$ cat src/rtl/prog_freq_divider.sv
// Multi-channel programmable clock divider with glitch-free divisor reload.
// Latency: clk_out/tick are registered and reflect the counter state of the current cycle; a new divisor applies at the next period boundary.
// Backpressure: none; a load arriving while a divisor is pending overwrites it (last value wins), busy flags the pending state.
//
// Ports:
//   clk_in   - system clock, all logic on rising edge
//   reset    - asynchronous active-high reset
//   enable   - per-channel run enable
//   div_val  - packed divisors, channel i at [i*CNT_W +: CNT_W]
//   load     - per-channel capture strobe for div_val
//   clk_out  - per-channel divided clock (low floor(D/2), high ceil(D/2))
//   tick     - per-channel one-cycle pulse in the last cycle of each period
//   busy     - per-channel flag: a loaded divisor waits for the period boundary
module prog_freq_divider #(
  parameter int NUM_CH      = 2,
  parameter int CNT_W       = 16,
  parameter int DEFAULT_DIV = 4
) (
  input  logic                    clk_in,
  input  logic                    reset,
  input  logic [NUM_CH-1:0]       enable,
  input  logic [NUM_CH*CNT_W-1:0] div_val,
  input  logic [NUM_CH-1:0]       load,
  output logic [NUM_CH-1:0]       clk_out,
  output logic [NUM_CH-1:0]       tick,
  output logic [NUM_CH-1:0]       busy
);

  localparam logic [CNT_W-1:0] DIV_RST = CNT_W'(DEFAULT_DIV);
  localparam logic [CNT_W-1:0] DIV_MIN = CNT_W'(2);
  localparam logic [CNT_W-1:0] ONE     = CNT_W'(1);

  for (genvar i = 0; i < NUM_CH; i++) begin : g_ch
    logic [CNT_W-1:0] cnt_q, cnt_d;
    logic [CNT_W-1:0] div_q, div_d;
    logic [CNT_W-1:0] pend_q, pend_d;
    logic             pend_vld_q, pend_vld_d;
    logic             clk_q, clk_d;
    logic             tick_q, tick_d;
    logic [CNT_W-1:0] div_raw;
    logic [CNT_W-1:0] div_clamped;
    logic             wrap;

    assign div_raw     = div_val[i*CNT_W +: CNT_W];
    // Divisors below 2 cannot produce a toggling output; force them to 2.
    assign div_clamped = (div_raw < DIV_MIN) ? DIV_MIN : div_raw;
    // >= rather than == keeps the counter from running away should it ever
    // sit above the current divisor.
    assign wrap        = (cnt_q >= (div_q - ONE));

    always_comb begin
      cnt_d      = cnt_q;
      div_d      = div_q;
      pend_d     = pend_q;
      pend_vld_d = pend_vld_q;
      clk_d      = 1'b0;
      tick_d     = 1'b0;

      if (!enable[i]) begin
        // Idle channel: no period in flight, so a load applies at once and
        // any value still waiting is superseded.
        cnt_d = '0;
        if (load[i]) begin
          div_d      = div_clamped;
          pend_vld_d = 1'b0;
        end
      end else if (wrap) begin
        cnt_d = '0;
        if (load[i]) begin
          // Load coincides with the boundary: apply directly.
          div_d      = div_clamped;
          pend_vld_d = 1'b0;
        end else if (pend_vld_q) begin
          div_d      = pend_q;
          pend_vld_d = 1'b0;
        end
      end else begin
        cnt_d = cnt_q + ONE;
        if (load[i]) begin
          pend_d     = div_clamped;
          pend_vld_d = 1'b1;
        end
      end

      // Outputs are computed from next state so the registered values line
      // up with the counter value held during the same cycle.
      clk_d  = enable[i] && (cnt_d >= (div_d >> 1));
      tick_d = enable[i] && (cnt_d == (div_d - ONE));
    end

    always_ff @(posedge clk_in or posedge reset) begin
      if (reset) begin
        cnt_q      <= '0;
        div_q      <= DIV_RST;
        pend_q     <= '0;
        pend_vld_q <= 1'b0;
        clk_q      <= 1'b0;
        tick_q     <= 1'b0;
      end else begin
        cnt_q      <= cnt_d;
        div_q      <= div_d;
        pend_q     <= pend_d;
        pend_vld_q <= pend_vld_d;
        clk_q      <= clk_d;
        tick_q     <= tick_d;
      end
    end

    assign clk_out[i] = clk_q;
    assign tick[i]    = tick_q;
    assign busy[i]    = pend_vld_q;
  end

endmodule

$ cat config.mk
export PLATFORM = ihp-sg13g2
export DESIGN_NAME = prog_freq_divider
export DESIGN_NICKNAME = d
export VERILOG_FILES = /design/src/rtl/prog_freq_divider.sv
export SDC_FILE = /design/constraint.sdc
export NUM_CORES = 1
export LEC_CHECK = 0
export ABC_AREA = 1
export BUFFER_PORTS_ARGS = -buffer_cell sg13g2_buf_2
export CAP_MARGIN = 5
export CORE_MARGIN = 17
export CORE_UTILIZATION = 25
export DETAILED_ROUTE_END_ITERATION = 8
export SLEW_MARGIN = 20
export SYNTH_ARGS = -nofsm -noshare
export SYNTH_HDL_FRONTEND = slang
export SYNTH_SLANG_ARGS = --single-unit
$ cat constraint.sdc
create_clock -name clk_in -period 4 [get_ports clk_in]
set_input_delay 0.4 -clock clk_in [delete_from_list [all_inputs] [get_ports clk_in]]
set_output_delay 0.4 -clock clk_in [all_outputs]
set_load 0.1 [all_outputs]
==> metrics.txt <==
number of synthesized register bits slightly above 100; cell count after synthesis 1158; CTS H-Tree Depth 4; status finished with violations; CTS tree done; clock skew roughly 0.0088 ns; first-pass GRT wire length between 40 and 50 mm; area of the core 0.0553 mm²; Worst Hold Margin between 0.2 and 0.3 ns; gpl congestion 0.481; # DRC 0; part of the cycle the worst path needs approximately 90%; post-route Metal2 wirelength roughly 15 mm; starting density of the core 25.3%; global routing Metal4 resource utilization less than 1%; mapped cell area approximately 0.014 mm²; net count reported at finish ~1300; sum of Metal4 wire segment lengths after detailed routing around 900 µm; type of the worst min-delay path primary input to flip-flop; failing checks fanout limit; standby leakage power approximately 2600 nW; number of max-fanout violations in the final report 1; overall routing resource usage 5.02%; post-synthesis to final-layout area growth 9.17%; most used flip-flop cell after synthesis sg13g2_dfrbpq_1; Worst Setup End Kind flip-flop; number of hold-repair buffers added at the cts stage 0; area share of xor/xnor cells in the synthesized design between 5 and 6%; Reg clk slew, reported paths 0.03 ns; Unique masters post-synth 31; most frequent standard cell in the layout excluding fill and tap cells sg13g2_nand2_1; insertion delay to the later sink of the worst-skew pair around 0.30 ns; Slew headroom 86.8%; data required time at the worst endpoint approximately 4.2 ns; horizontal die dimension 271 µm; slew at the pin with the worst max-slew slack 0.331 ns; highest-count cells in the layout ignoring fill and taps sg13g2_nand2_1 (241), sg13g2_inv_1 (185), sg13g2_nor2_1 (140); die extent in y 271 µm; Final Non-Filler Cells 1251; DR iter-0 viols 370; Port-buffer cells 43; sequential element share of the synthesized area 35.7%; Inserted Clock Buffers 17; Critical Setup Path Class flip-flop to flip-flop; Mapped Nets 1196; die area roughly 0.073 mm²; count of max-cap constraint violations 0; Compound-Gate Fraction of Synth Area around 13%; worst stage delay on the critical path about 0.22 ns; initial antenna violation count 0; post-DR wirelength/cell ~22 µm; largest family of logic cells by synthesized area simple AND/OR/NAND/NOR gates; # clock sinks just over 100; maximum root-to-sink buffer count 2; cell taking the most area after synthesis sg13g2_dfrbpq_1; type of origin of the critical path flip-flop; total iterations of the first detailed-routing run 6; fraction of synthesized area in multiplexers under 10%; peak ir drop on the vdd network about 0.0026 V; total power divided by cell area approximately 190 mW/mm²; pin count of the biggest net entering global routing 17; highest net fanout along the worst path 7; count of nets left with antenna violations after detail routing 0; Rows 62; setup TNS 0 ns; detailed-route wire length 27.6 mm; fin crit period between 3 and 4 ns; routed length on Metal3 roughly 12 mm; top cells by area, synth sg13g2_dfrbpq_1 (36%), sg13g2_nand2_1 (13%), sg13g2_nor2_1 (7.3%); Well Taps 0; half-perimeter wire length after detailed placement 22.2 mm; CP max stage cell sg13g2_dfrbpq_1; via count of the first global-routing pass 7385; number of synthesis warnings 1; final setup violation count 0; placed cells 1207; share of the synthesized area in the top cell type a little over a third; antenna cell count 0; count of final hold-check violations 0; share of post-route cells with drive strength above 1 approximately 9%; count of pins on the block boundary 44; worst path arrival time around 3.8 ns; Metal3 GRT Util 7.84%; Metal2 layer usage reported by global route 12.7%; vias per cell slightly below 6; clock root buffer sg13g2_buf_8; Simple-Gate Fraction of Synth Area about a third; Filler Cells Inserted ~3800; busiest grt layer Metal2; Synth Area per Inst between 10 and 15 µm²; total number of vias about 7500; achievable clock frequency 278 MHz; count of final max-slew check failures 0; total congestion overflow after global routing 0
-- critical path, delay by kind of cell, from the launching register on --
family / cells / cell delay [ns]
XOR/XNOR: 2 / 0.19
buffers and inverters: 4 / 0.49
flip-flops: 1 / 0.22
AND/OR/NAND/NOR: 28 / 2.57
-- logic make-up (layout without fill, tap and decap cells) --
group,after synthesis,count (layout)
flops,102,102
mux,19,19
simple gates,571,571
xor+xnor,55,55
compound gates,185,185
buf+inv,226,319
-- state kept, by name (all words and copies together), names as in the netlist --
signal and flops:
g_ch.pend_vld_q 2, g_ch.clk_q 2, g_ch.cnt_q 32, g_ch.pend_q 32
g_ch.tick_q 2, g_ch.div_q 32
-- metal layers --
layer | part of all wire (%) | vias up
Metal1 | - | 3948
Metal2 | 55 | 3349
Metal3 | 42 | 150
Metal4 | 3.3 | 3
Metal5 | 0.022 | -
-- power by group --
group	internal, W	switching, W
clock	0.000606	0.000330
combinational	0.000171	0.000283
sequential	0.00148	0.0000419
-- repair_timing --
action,in CTS,in global routing
setup endpoints to repair,0,2
resized for setup,0,5
setup buffers,0,17
-- metrics by stage --
stage / utilization [%] / power, W / area [µm²] / setup WS (ns)
CTS: 27.3 / 0.00292 / 15100 / 0.146
finish: 27.6 / 0.00291 / 15300 / 0.409
detailed placement: 25.9 / 0.00197 / 14300 / 0.183
floorplan: - / 0.00187 / 14000 / 1.00
global placement: 25.9 / 0.00197 / 14300 / 0.287
global route: 27.6 / 0.00303 / 15300 / -0.0230
-- final timing paths --
path / from / cells after the start / slack [ns] / to
worst max-delay path: g_ch[1].div_q[0]$_DFF_PP0_ / 34 / 0.41 / g_ch[1].tick_q$_DFF_PP0_
worst min-delay path: div_val[14] / 3 / 0.28 / g_ch[0].pend_q[14]$_DFFE_PP0P_
worst max register to register: g_ch[1].div_q[0]$_DFF_PP0_ / 34 / 0.41 / g_ch[1].tick_q$_DFF_PP0_
worst min register to register: g_ch[1].pend_q[15]$_DFFE_PP0P_ / 2 / 0.31 / g_ch[1].pend_q[15]$_DFFE_PP0P_
max in group asynchronous: reset / 6 / 2.49 / g_ch[0].pend_q[3]$_DFFE_PP0P_
min in group asynchronous: reset / 2 / 0.50 / g_ch[1].cnt_q[13]$_DFF_PP0_
-- synthesized netlist by cell type (2+ instances only) --
library cell	count
sg13g2_buf_2	3
sg13g2_xor2_1	2
sg13g2_o21ai_1	106
sg13g2_nand2_2	15
sg13g2_nor3_1	37
sg13g2_inv_1	176
sg13g2_buf_4	3
sg13g2_nand4_1	15
sg13g2_buf_8	5
sg13g2_xnor2_1	53
sg13g2_nor2b_1	7
sg13g2_nor2_2	15
sg13g2_a21oi_2	4
sg13g2_nand2_1	241
sg13g2_a21o_1	7
sg13g2_buf_1	34
sg13g2_a21oi_1	41
sg13g2_nor3_2	7
sg13g2_dfrbpq_1	102
sg13g2_a22oi_1	27
sg13g2_and2_1	8
sg13g2_nand2b_1	15
sg13g2_nand3_1	60
sg13g2_mux2_1	19
sg13g2_inv_2	4
sg13g2_nor2_1	141
sg13g2_nor4_1	7
-- area by class of cell --
type | count | area (µm²) | share of cell area, %
repair buffers | 111 | 904 | 5.92
flip-flops and latches | 102 | 5000 | 32.7
clock buffers | 17 | 749 | 4.91
inverters | 181 | 1000 | 6.55
multi-input cells | 830 | 7560 | 49.5
clock inverters | 10 | 54.4 | 0.357
Power figures use the tool's default switching activity.
